## src/rtl/boot_loader.sv

```systemverilog
// boot_loader: receives a byte-stream program image over valid/ready, packs
// big-endian 16-bit words into the CPU memory write port, holds the CPU in
// reset until the XOR checksum verifies, then reports when the CPU halts.
//
// Optional: define BOOT_TIMEOUT_EN to add an idle-byte watchdog. The loader
// errors out after TIMEOUT_CYC cycles without an accepted byte while it is
// waiting for input. Without the macro the loader waits for bytes forever.
//
//   state    | meaning
//   ---------+-------------------------------------------------------------
//   IDLE     | after reset, CPU held in reset, waiting for start
//   LEN_HI   | waiting for word-count high byte
//   LEN_LO   | waiting for word-count low byte, range-checks the count
//   DATA_HI  | waiting for data word high byte
//   DATA_LO  | waiting for data word low byte
//   WRITE    | single-cycle memory write of the assembled word
//   CHECK    | waiting for checksum byte
//   RUN      | CPU released, watching cpu_halt
//   HALTED   | CPU halted, done asserted, CPU left out of reset
//   ERROR    | bad length, bad checksum or timeout; CPU held in reset
module boot_loader #(
    parameter int ADDR_W      = 8,
    parameter int LOAD_BASE   = 0,
    parameter int TIMEOUT_CYC = 1024
) (
    input  logic              clk,
    input  logic              reset,
    input  logic              start,
    input  logic              in_valid,
    input  logic [7:0]        in_data,
    output logic              in_ready,
    output logic              mem_we,
    output logic [ADDR_W-1:0] mem_addr,
    output logic [15:0]       mem_wdata,
    output logic              cpu_reset,
    input  logic              cpu_halt,
    output logic              busy,
    output logic              done,
    output logic              error,
    output logic [ADDR_W:0]   words_loaded
);

    typedef enum logic [3:0] {
        S_IDLE,
        S_LEN_HI,
        S_LEN_LO,
        S_DATA_HI,
        S_DATA_LO,
        S_WRITE,
        S_CHECK,
        S_RUN,
        S_HALTED,
        S_ERROR
    } state_t;

    // Largest image that fits between LOAD_BASE and the top of memory.
    localparam int MAX_WORDS = (1 << ADDR_W) - LOAD_BASE;

    state_t            r_state;
    state_t            w_next;
    logic              r_in_ready;
    logic              r_mem_we;
    logic [ADDR_W-1:0] r_mem_addr;
    logic [15:0]       r_mem_wdata;
    logic              r_cpu_reset;
    logic              r_busy;
    logic              r_done;
    logic              r_error;
    logic [ADDR_W:0]   r_words;
    logic [7:0]        r_len_hi;
    logic [15:0]       r_len;
    logic [7:0]        r_data_hi;
    logic [7:0]        r_chk;

    logic              w_accept;
    logic [15:0]       w_len_new;
    logic              w_len_bad;
    logic              w_last_word;
    logic              w_start_load;
    logic              w_timeout;

    // in_ready is high exactly in the byte-waiting states.
    assign w_accept     = r_in_ready && in_valid;
    assign w_len_new    = {r_len_hi, in_data};
    assign w_len_bad    = {16'd0, w_len_new} > 32'(MAX_WORDS);
    assign w_last_word  = (17'(r_words) + 17'd1) == {1'b0, r_len};
    assign w_start_load = start &&
                          (r_state == S_IDLE || r_state == S_HALTED || r_state == S_ERROR);

`ifdef BOOT_TIMEOUT_EN
    localparam int              TO_W    = $clog2(TIMEOUT_CYC + 1);
    localparam logic [TO_W-1:0] TO_LOAD = TO_W'(TIMEOUT_CYC - 1);

    logic [TO_W-1:0] r_to_cnt;

    // Terminal count reached with no byte arriving in a waiting state.
    assign w_timeout = r_in_ready && !w_accept && (r_to_cnt == '0);

    // Idle-byte down-counter, reloaded on every accepted byte and state change.
    always_ff @(posedge clk or posedge reset) begin
        if (reset) begin
            r_to_cnt <= TO_LOAD;
        end else if (w_accept || (w_next != r_state)) begin
            r_to_cnt <= TO_LOAD;
        end else if (r_in_ready && (r_to_cnt != '0)) begin
            r_to_cnt <= r_to_cnt - TO_W'(1);
        end
    end
`else
    // Watchdog compiled out; this term is constant false.
    assign w_timeout = (TIMEOUT_CYC < 0);
`endif

    // Next-state selection from the current state and the handshake.
    always_comb begin
        w_next = r_state;
        case (r_state)
            S_IDLE, S_HALTED, S_ERROR: if (start) w_next = S_LEN_HI;
            S_LEN_HI:  if (w_accept) w_next = S_LEN_LO;
            S_LEN_LO: begin
                if (w_accept) begin
                    if (w_len_bad)              w_next = S_ERROR;
                    else if (w_len_new == '0)   w_next = S_CHECK;
                    else                        w_next = S_DATA_HI;
                end
            end
            S_DATA_HI: if (w_accept) w_next = S_DATA_LO;
            S_DATA_LO: if (w_accept) w_next = S_WRITE;
            S_WRITE:   w_next = w_last_word ? S_CHECK : S_DATA_HI;
            S_CHECK: begin
                if (w_accept) w_next = (in_data == r_chk) ? S_RUN : S_ERROR;
            end
            S_RUN:     if (cpu_halt) w_next = S_HALTED;
            default:   w_next = S_IDLE;
        endcase
        if (w_timeout) w_next = S_ERROR;
    end

    // State register, registered outputs decoded from the next state, datapath.
    always_ff @(posedge clk or posedge reset) begin
        if (reset) begin
            r_state     <= S_IDLE;
            r_in_ready  <= 1'b0;
            r_mem_we    <= 1'b0;
            r_mem_addr  <= ADDR_W'(LOAD_BASE);
            r_mem_wdata <= 16'd0;
            r_cpu_reset <= 1'b1;
            r_busy      <= 1'b0;
            r_done      <= 1'b0;
            r_error     <= 1'b0;
            r_words     <= '0;
            r_len_hi    <= 8'd0;
            r_len       <= 16'd0;
            r_data_hi   <= 8'd0;
            r_chk       <= 8'd0;
        end else begin
            r_state     <= w_next;
            r_in_ready  <= (w_next == S_LEN_HI)  || (w_next == S_LEN_LO) ||
                           (w_next == S_DATA_HI) || (w_next == S_DATA_LO) ||
                           (w_next == S_CHECK);
            r_busy      <= (w_next == S_LEN_HI)  || (w_next == S_LEN_LO) ||
                           (w_next == S_DATA_HI) || (w_next == S_DATA_LO) ||
                           (w_next == S_WRITE)   || (w_next == S_CHECK);
            r_mem_we    <= (w_next == S_WRITE);
            r_cpu_reset <= !((w_next == S_RUN) || (w_next == S_HALTED));
            r_done      <= (w_next == S_HALTED);
            r_error     <= (w_next == S_ERROR);

            if (w_start_load) begin
                r_chk   <= 8'd0;
                r_words <= '0;
            end else if (w_accept && (r_state != S_CHECK)) begin
                r_chk <= r_chk ^ in_data;
            end

            if (w_accept) begin
                case (r_state)
                    S_LEN_HI:  r_len_hi  <= in_data;
                    S_LEN_LO:  r_len     <= w_len_new;
                    S_DATA_HI: r_data_hi <= in_data;
                    S_DATA_LO: begin
                        r_mem_wdata <= {r_data_hi, in_data};
                        r_mem_addr  <= ADDR_W'(LOAD_BASE) + r_words[ADDR_W-1:0];
                    end
                    default: ;
                endcase
            end

            if (r_state == S_WRITE) begin
                r_words <= r_words + (ADDR_W+1)'(1);
            end
        end
    end

    assign in_ready     = r_in_ready;
    assign mem_we       = r_mem_we;
    assign mem_addr     = r_mem_addr;
    assign mem_wdata    = r_mem_wdata;
    assign cpu_reset    = r_cpu_reset;
    assign busy         = r_busy;
    assign done         = r_done;
    assign error        = r_error;
    assign words_loaded = r_words;

endmodule

```

## config.mk

```make
export PLATFORM = ihp-sg13g2
export DESIGN_NAME = boot_loader
export DESIGN_NICKNAME = d
export VERILOG_FILES = /design/src/rtl/boot_loader.sv
export SDC_FILE = /design/constraint.sdc
export NUM_CORES = 1
export LEC_CHECK = 0
export ABC_CLOCK_PERIOD_IN_PS = 4950
export BUFFER_PORTS_ARGS = -buffer_cell sg13g2_buf_4
export CORE_ASPECT_RATIO = 1.75
export CORE_UTILIZATION = 55
export DETAILED_ROUTE_END_ITERATION = 10
export PLACE_DENSITY_LB_ADDON = 0.05
export SLEW_MARGIN = 10
export SYNTH_ARGS = -nofsm -noshare
export SYNTH_HDL_FRONTEND = slang
export SYNTH_SLANG_ARGS = --single-unit
```

## constraint.sdc

```tcl
create_clock -name clk -period 4.95 [get_ports clk]
set_input_delay 0.495 -clock clk [delete_from_list [all_inputs] [get_ports clk]]
set_output_delay 0.495 -clock clk [all_outputs]
set_load 0.02 [all_outputs]
```

After elaboration in Yosys (flattened, before gate mapping):

Index checks and enable logic that the tools add are counted.

* input bits: 13
* word-level logic and storage cells: 77
* output and inout bits: 39
* register bits: 83

* reduce and logical (&&, ||, !) cells: 22
* add/sub/neg operators: 2
* mux-type cells: 16
* bitwise operators: 1
* $lt $le $gt $ge: 1
* equal/unequal tests: 21

Operator list (count)
* $mux 4: 9
* $eq 4x3->1 const B: 8
* $pmux 4 s8: 1
* $mux 9: 2
* $eq 10x16->1: 1
* $eq 4x2->1 const B: 4
* $eq 4x4->1 const B: 4
* $gt 16x9->1 const B: 1
* $logic_not 16->1: 1
* $mux 8: 2
* $add 9x1->10 const B: 1
* $add 9x1->9 const B: 1
* $logic_or 1x1->1: 9
* $eq 4x1->1 const B: 2
* $eq 8x8->1: 1
* $reduce_and 2->1: 4
* $xor 8x8->8: 1
* $mux 3: 2
* $logic_not 4->1: 1
* $ne 4x3->1 const B: 1
* $reduce_bool 2->1: 2
* $logic_and 1x1->1: 3
* $reduce_or 3->1: 1
* $logic_not 1->1: 1

Depth between registers and ports, before layout:

Gate-level depths: netlist (run 1).

* depth in word-level cells: 11
* depth in mapped cells: 9
* mapped depth without buffers: 6

Worst setup path before layout (run 1):

No wires, ideal clock.

* path kind: input port to flip-flop
* start: input in_valid
* end: register r_len[8]
* required time: 4.828 ns
* arrival: 1.435 ns
* path buffers: 3
* cell stages on the path: 6
* setup time: 0.122 ns
* setup slack: 3.394 ns
* cells stage by stage: nand2_1 > buf_4 > nor4_1 > buf_1 > buf_1 > mux2_1

* word-level cells in the longest chain between the ends: 2

RTL lines
* start, declared: line 29 `input logic in_valid,`
* $logic_and 1x1->1: line 83 `assign w_accept = r_in_ready && in_valid;`
* $reduce_and 2->1 (no source line)
* end signal, assigned: line 179 `S_LEN_LO: r_len <= w_len_new;`
* end, declared: line 71 `logic [15:0] r_len;`

No other way between the ends.
A chain may end at the register's enable or synchronous reset.

Worst setup path in the final report (run 1):

* start: register r_words[3], in the netlist words_loaded[3]
* end: register r_in_ready, in the netlist in_ready

* word-level cells in the longest chain between the ends: 9
* elaborated cells between the ends (all ways): 13
* classes of those cells: add/sub (1); eq/ne (6); mux (2); reduce/logical (4)

RTL lines
* start, declared: line 69 `logic [ADDR_W:0] r_words;`
* start signal, assigned: line 190 `r_words <= r_words + (ADDR_W+1)'(1);`
* $add 9x1->10 (*): line 86 `assign w_last_word = (17'(r_words) + 17'd1) == {1'b0, r_len};`
* $eq 10x16->1 (*): line 86
* $mux 3 (*): line 129 `S_WRITE: w_next = w_last_word ? S_CHECK : S_DATA_HI;`
* $pmux 4 s8 (*): line 117 `case (r_state)`
* $eq 4x1->1 / $eq 4x2->1 (equally long branches): line 158 `r_in_ready <= (w_next == S_LEN_HI) || (w_next == S_LEN_LO) ||`
* $logic_or 1x1->1 (2 in series): line 158
* $logic_or 1x1->1: line 159 `(w_next == S_DATA_HI) || (w_next == S_DATA_LO) ||`
* $logic_or 1x1->1 (*): line 159
* end signal, assigned: line 158
* end, declared: line 61 `logic r_in_ready;`

Every way passes the cells marked *; elsewhere a longest branch is shown, timed or not.

==> results of run 1 <==
[logic make-up after synthesis]
group           after synthesis  synth area share (%)
compound gates               65                  8.89
xor+xnor                     16                  3.20
buf+inv                      26                  3.17
flops                        83                  56.0
mux                          58                  14.5
simple gates                115                  14.3
[final cells by class]
| cell class | instances | area, sq um | area share, % |
|---|---|---|---|
| multi-input combinational | 254 | 2970 | 33.4 |
| clock inverter | 13 | 70.8 | 0.795 |
| clock buffer | 17 | 749 | 8.42 |
| timing repair buffer | 85 | 987 | 11.1 |
| inverter | 10 | 54.4 | 0.612 |
| sequential | 83 | 4070 | 45.7 |
[per-stage QoR]
step | area [sq um] | util (%) | total power [mW] | instances
floorplan | 7260 | - | 1.77 | 363
global placement | 8080 | 63.4 | 1.96 | 432
detailed placement | 8080 | 63.4 | 1.98 | 432
CTS | 8900 | 69.8 | 2.69 | 462
global route | 8900 | 69.8 | 2.79 | 462
finish | 8900 | 69.8 | 2.68 | 462
[worst max-delay path, delay by kind of cell, from the launching register on]
kind,cells,cell delay (ps)
flops,1,260
compound gates,2,490
simple gates,3,550
mux,1,240
buf+inv,1,210
[registers in the layout, summed over array words and instances (netlist names), 4 cells and up]
register	count
r_state	4
r_len_hi	8
words_loaded	9
r_chk	8
r_data_hi	8
r_len	16
mem_wdata	16
mem_addr	8
[cells in the final DEF, fill, tap and decap left out, types with 5 or more instances in the layout]
cell,n
a221oi_1,5
dfrbpq_1,83
buf_1,34
nand2_1,20
nor2b_1,5
buf_4,51
buf_16,16
xnor2_1,11
a21oi_1,9
nand3_1,7
nor4_1,7
nor3_1,9
a21o_1,7
nor2_1,24
or2_1,6
nand4_1,8
nand2b_1,13
xor2_1,5
and2_1,6
o21ai_1,42
inv_1,23
mux2_1,57
[worst max-delay path by stage]
stage / startpoint / to / slack [ps]
floorplan: reset / busy / 2810
global placement: in_valid / r_len[2] / 2900
detailed placement: in_valid / r_len[4] / 2900
CTS: words_loaded[3] / in_ready / 3100
global route: words_loaded[3] / in_ready / 2960
finish: words_loaded[3] / in_ready / 3090
[power groups by stage]
stage,Sequential [mW],Combinational [mW],Clock (mW)
detailed placement,1.37,0.616,0
global placement,1.36,0.601,0
CTS,1.36,0.618,0.715
finish,1.36,0.615,0.707
global route,1.38,0.668,0.741
floorplan,1.37,0.400,0
[per-layer routing]
metal / global-route usage (%) / share of wire (%) / wire, um
Metal3: 10.5 / 36 / 4630
Metal4: 0.162 / 3.0 / 378
Metal2: 23.1 / 61 / 7810
Metal5: 0 / 0 / 0
==> metrics.md, run 1 <==
| Metric | Value |
|---|---|
| Cell variety after synth | 33 |
| FF-to-FF path depth | 7 |
| Starting Density | 57.0% |
| Worst hold start | mem_addr[4] |
| Antenna fix cells | 0 |
| Drt via density | 6.40 |
| CTS tree | built |
| Tapcells | 0 |
| Max Cap Violations | 0 |
| RSZ-0062 raised after global routing | false |
| # IOs | 52 |
| Largest net degree at the start of global routing | 17 |
| Num Clock Sinks | 83 |
| DIE AREA | 0.0228 sq mm |
| Clock power share | 26.4% |
| First-pass GRT wire length | 19800 um |
| Worst reg-to-reg setup slack | 3090 ps |
| Die X | 122 um |
| CP startpoint kind | register |
| Period minus WS final | 1860 ps |
| Sequential fraction of the synthesis area | 56.0% |
| Worst Path Max Fanout | 8 |
| TritonCTS Buffers | 17 |
| Cell repeated most along the worst path | a221oi_1 |
| Cts hold-fix bufs | 0 |
| Top post-synthesis cells by area | dfrbpq_1 (56%), mux2_1 (14%), o21ai_1 (5.2%) |
| Internal | 2.06 mW |
| Layout Nets | 464 |
| Arr. time, crit path | 2040 ps |
| Leak | 310 nW |
| Synth-to-layout area growth | 22.5% |
| Setup TNS | 0 ps |
| PwrDens | 301 mW/mm^2 |
| GRT Util Overall | 8.10% |
| Fmax | 537 MHz |
| Slew Limit Fails | 0 |
| Status | complete, but fails checks |
| Clk root buf | buf_8 |
| Worst IR Drop VDD | 1.67 mV |
| Logic gate share of total power | 22.9% |
| Switching Fraction | 23.0% |
| Final setup viols | 0 |
| Failing checks | fanout limit |
| Req. time, crit path | 5130 ps |
| Slew of the pin with the lowest slew margin | 672 ps |
| Setup crit end kind | register |
| Worst slew margin | 73.2% |
| Seq pwr share | 50.7% |
| Worst min-delay path endpoint | mem_addr[4] |
| Setup WS pre-CTS | 2900 ps |
| Dominant synthesized flop cell | dfrbpq_1 |
| Clock tree buffer depth | 2 |
| Top-area cell type share of the netlist area | 56.0% |
| Via count | 2957 |
| CP cell instances | nand4_1, buf_1, nor3_1, or2_2, a221oi_1, a221oi_1, mux2_1 |
| WL/cell | 27.7 um |
| Post_cts resized | 0 |
| Share of cells above drive strength 1 | 16.0% |
| Worst r2r src | words_loaded[3] |
| Syn nets | 376 |
| Ys Warns | 1 |
| Top post-synthesis cells by count | dfrbpq_1 (83), mux2_1 (57), o21ai_1 (42) |
| # port buffers | 51 |
| Clock Latency Late Sink | 300 ps |
| Mapped Area | 0.00726 sq mm |
| Antenna Nets Post-Route | 0 |
| Worst hold stages | 2 |
| Syn_area_per_cell | 20.0 sq um |
| Number of global-route vias before repair | 2894 |
| Clock-pin slew on the worst setup and hold paths | 30 ps |
| Mapped Cells | 363 |
| Switching power | 617 uW |
| Starting DRT DRC Count | 185 |
| Residual DRC count | 0 |
| DR pass1 iterations | 4 |
| Hold Crit Class | register to register |
| H-tree depth | 4 |
| Cell Rows | 39 |
| Hold Violations, Final | 0 |
| Yosys top cell by area | dfrbpq_1 |
| Most frequent cell after synthesis | dfrbpq_1 |
| Worst hold slack | 283 ps |
| Clock skew | 7.00 ps |
| Post-CTS Setup Inserts | 0 |
| Setup CP Type | register to register |
| Final GP Congestion | 0.484 |
| Initial antenna violation count | 0 |
| CP peak stage delay | 390 ps |
| Crit path max-delay cell type | a221oi_1 |
| Die span in y | 187 um |
| FF+latch count, synth | 83 |
| Final worst setup slack | 3090 ps |
| Worst R2R End | in_ready |
| Area of the core | 0.0127 sq mm |
| Final period utilization | 37.6% |
| Post-Route WL | 12800 um |
| Number of max-fanout violations in the final report | 1 |
| Filler cells | 579 |
| DP Wirelength | 10000 um |
| GRT Residual Overflow | 0 |
Note: power is estimated with default switching activity, not from simulation.
==> run 2, diff against run 1 <==
- ABC_CLOCK_PERIOD_IN_PS: 4950 -> 1700
- CORE_UTILIZATION: 55 -> 52
- clock period: 4.95 -> 1.7 ns (I/O delays scaled with it)
==> metrics.md, run 2 (synthesis gave the netlist of run 1 again) <==
| Metric | Value |
|---|---|
| Req. time, crit path | 1870 ps (-3260 ps) |
| Switching Fraction | 23.1% (+0.071 points) |
| DR pass1 iterations | 4 (unchanged) |
| Clock skew | 6.77 ps (-0.230 ps) |
| Cts hold-fix bufs | 0 (unchanged) |
| Final GP Congestion | 0.483 (-0.25%) |
| Antenna Nets Post-Route | 0 (unchanged) |
| Layout Nets | 474 (+2.2%) |
| RSZ-0062 raised after global routing | false |
| Residual DRC count | 0 (unchanged) |
| H-tree depth | 4 (unchanged) |
| FF-to-FF path depth | 8 (+1) |
| Area of the core | 0.0134 sq mm (+5.4%) |
| Internal | 6.02 mW (+190%) |
| Clk root buf | buf_8 |
| Most common cell after layout, fill and taps aside | dfrbpq_1 |
| CTS tree | built |
| DIE AREA | 0.0238 sq mm (+4.4%) |
| Most frequent cells in the layout | dfrbpq_1 (83), mux2_1 (57), buf_4 (51) |
| Hold Violations, Final | 0 (unchanged) |
| Clock tree buffer depth | 2 (unchanged) |
| Worst Path Max Fanout | 8 (unchanged) |
| Largest net degree at the start of global routing | 17 (unchanged) |
| Logic gate share of total power | 23.3% (+0.4 points) |
| Clock Latency Late Sink | 300 ps (about the same) |
| TritonCTS Buffers | 17 (unchanged) |
| Worst hold stages | 3 (+1) |
| Post_cts resized | 0 (unchanged) |
| Cell Rows | 40 (+2.6%) |
| Fmax | 639 MHz (+19%) |
| Antenna fix cells | 0 (unchanged) |
| Final setup viols | 0 (unchanged) |
| DP Wirelength | 10400 um (+3.7%) |
| Clock power share | 26.2% (-0.2 points) |
| PwrDens | 869 mW/mm^2 (+190%) |
| Starting DRT DRC Count | 174 (-5.9%) |
| Worst IR Drop VDD | 8.71 mV (+420%) |
| Initial antenna violation count | 0 (unchanged) |
| Arr. time, crit path | 1740 ps (-300 ps) |
| GRT Residual Overflow | 0 (unchanged) |
| Max Cap Violations | 0 (unchanged) |
| Synth-to-layout area growth | 24.0% |
| Failing checks | fanout limit |
| Seq pwr share | 50.5% (-0.2 points) |
| Number of global-route vias before repair | 2960 (+2.3%) |
| Worst slew margin | 86.0% (+13 points) |
| CP startpoint kind | register |
| Share of cells above drive strength 1 | 16.9% (+0.93 points) |
| GRT Util Overall | 8.15% (+0.059 points) |
| Switching power | 1.81 mW (+190%) |
| CP peak stage delay | 250 ps (-140 ps) |
| Number of max-fanout violations in the final report | 1 (unchanged) |
| Num Clock Sinks | 83 (unchanged) |
| Worst hold slack | 90.0 ps (-193 ps) |
| Clock-pin slew on the worst setup and hold paths | 30 ps (about the same) |
| Die span in y | 191 um (+2.3%) |
| Setup CP Type | register to register |
| Die X | 124 um (+2.0%) |
| Crit path max-delay cell type | nor4_1 |
| Hold Crit Class | input port to register |
| Tapcells | 0 (unchanged) |
| CP cell instances | buf_1, nand3_1, o21ai_1, nand4_1, nor4_1, a221oi_1, buf_2, mux2_1 |
| Leak | 350 nW (+13%) |
| Status | complete, but fails checks |
| # port buffers | 51 (unchanged) |
| Slew of the pin with the lowest slew margin | 351 ps (-321 ps) |
| Via count | 3044 (+2.9%) |
| Drt via density | 6.45 (+0.76%) |
| First-pass GRT wire length | 20900 um (+5.6%) |
| Filler cells | 615 (+6.2%) |
| Slew Limit Fails | 0 (unchanged) |
| WL/cell | 28.3 um (+2.0%) |
| Final period utilization | 92.0% (+54 points) |
| Period minus WS final | 1560 ps (-297 ps) |
| Setup crit end kind | register |
| Setup TNS | 0 ps (unchanged) |
| Starting Density | 54.1% (-2.9 points) |
| # IOs | 52 (unchanged) |
| Post-Route WL | 13400 um (+4.2%) |
run 2: changes by cell type in the layout (fill, tap and decap cells not counted):
cell	delta
buf_2	+3
buf_8	+2
inv_2	+1
buf_1	+5
inv_1	-1
run 2: layer usage:
metal / wire, um / vias to the layer above / global-route usage, %
Metal1: - / 1573 / -
Metal5: 36 / - / 0
Metal4: 490 / 5 / 0.139
Metal2: 7920 / 1388 / 24.0
Metal3: 4910 / 78 / 10.3
run 2: power by group through the flow:
stage | clock, mW | sequential [mW] | combinational, mW
finish | 2.05 | 3.95 | 1.82
global route | 2.17 | 4.02 | 1.98
CTS | 2.08 | 3.96 | 1.83
detailed placement | 0 | 3.98 | 1.81
global placement | 0 | 3.96 | 1.78
floorplan | 0 | 4.00 | 1.16
run 2: worst paths after layout:
path                            startpoint       endpoint  slack, ps
hold / removal                  in_data[0]    r_len_hi[0]         90
min in group asynchronous            reset  mem_wdata[14]        290
setup reg to reg           words_loaded[2]           busy        140
setup / recovery           words_loaded[2]           busy        140
max in group asynchronous            reset       r_len[1]       1080
hold reg to reg                mem_addr[7]    mem_addr[7]        290
run 2: final cells by class:
type / count / area (sq um) / share of cell area (%)
sequential: 83 / 4070 / 45.1
timing repair buffer: 95 / 1100 / 12.2
multi-input combinational: 254 / 2970 / 33.0
clock buffer: 17 / 749 / 8.32
inverter: 10 / 56.2 / 0.624
clock inverter: 13 / 70.8 / 0.785
run 2: critical path: cells and delay by family (launching register included):
kind	cells	cell delay (ps)
AO/OA/AOI/OAI	2	260
buffers and inverters	2	300
flip-flops	1	190
multiplexers	1	130
AND/OR/NAND/NOR	3	570
run 2: through the flow:
step / total power, mW / utilization (%) / instances / setup slack (ps) / instance area [sq um]
final: 7.83 / 67.1 / 472 / 136 / 9010
after global routing: 8.17 / 67.1 / 472 / 1.32 / 9010
after global placement: 5.74 / 60.9 / 441 / 102 / 8180
after CTS: 7.87 / 67.0 / 471 / 58.2 / 9000
after floorplan: 5.16 / - / 363 / 186 / 7270
after detailed placement: 5.79 / 60.9 / 441 / 72.8 / 8180
run 2: timing repair:
item	4_1_cts	5_1_grt
hold endpoints to repair	0	0
endpoints found under the setup margin	0	3
setup buffers	0	1
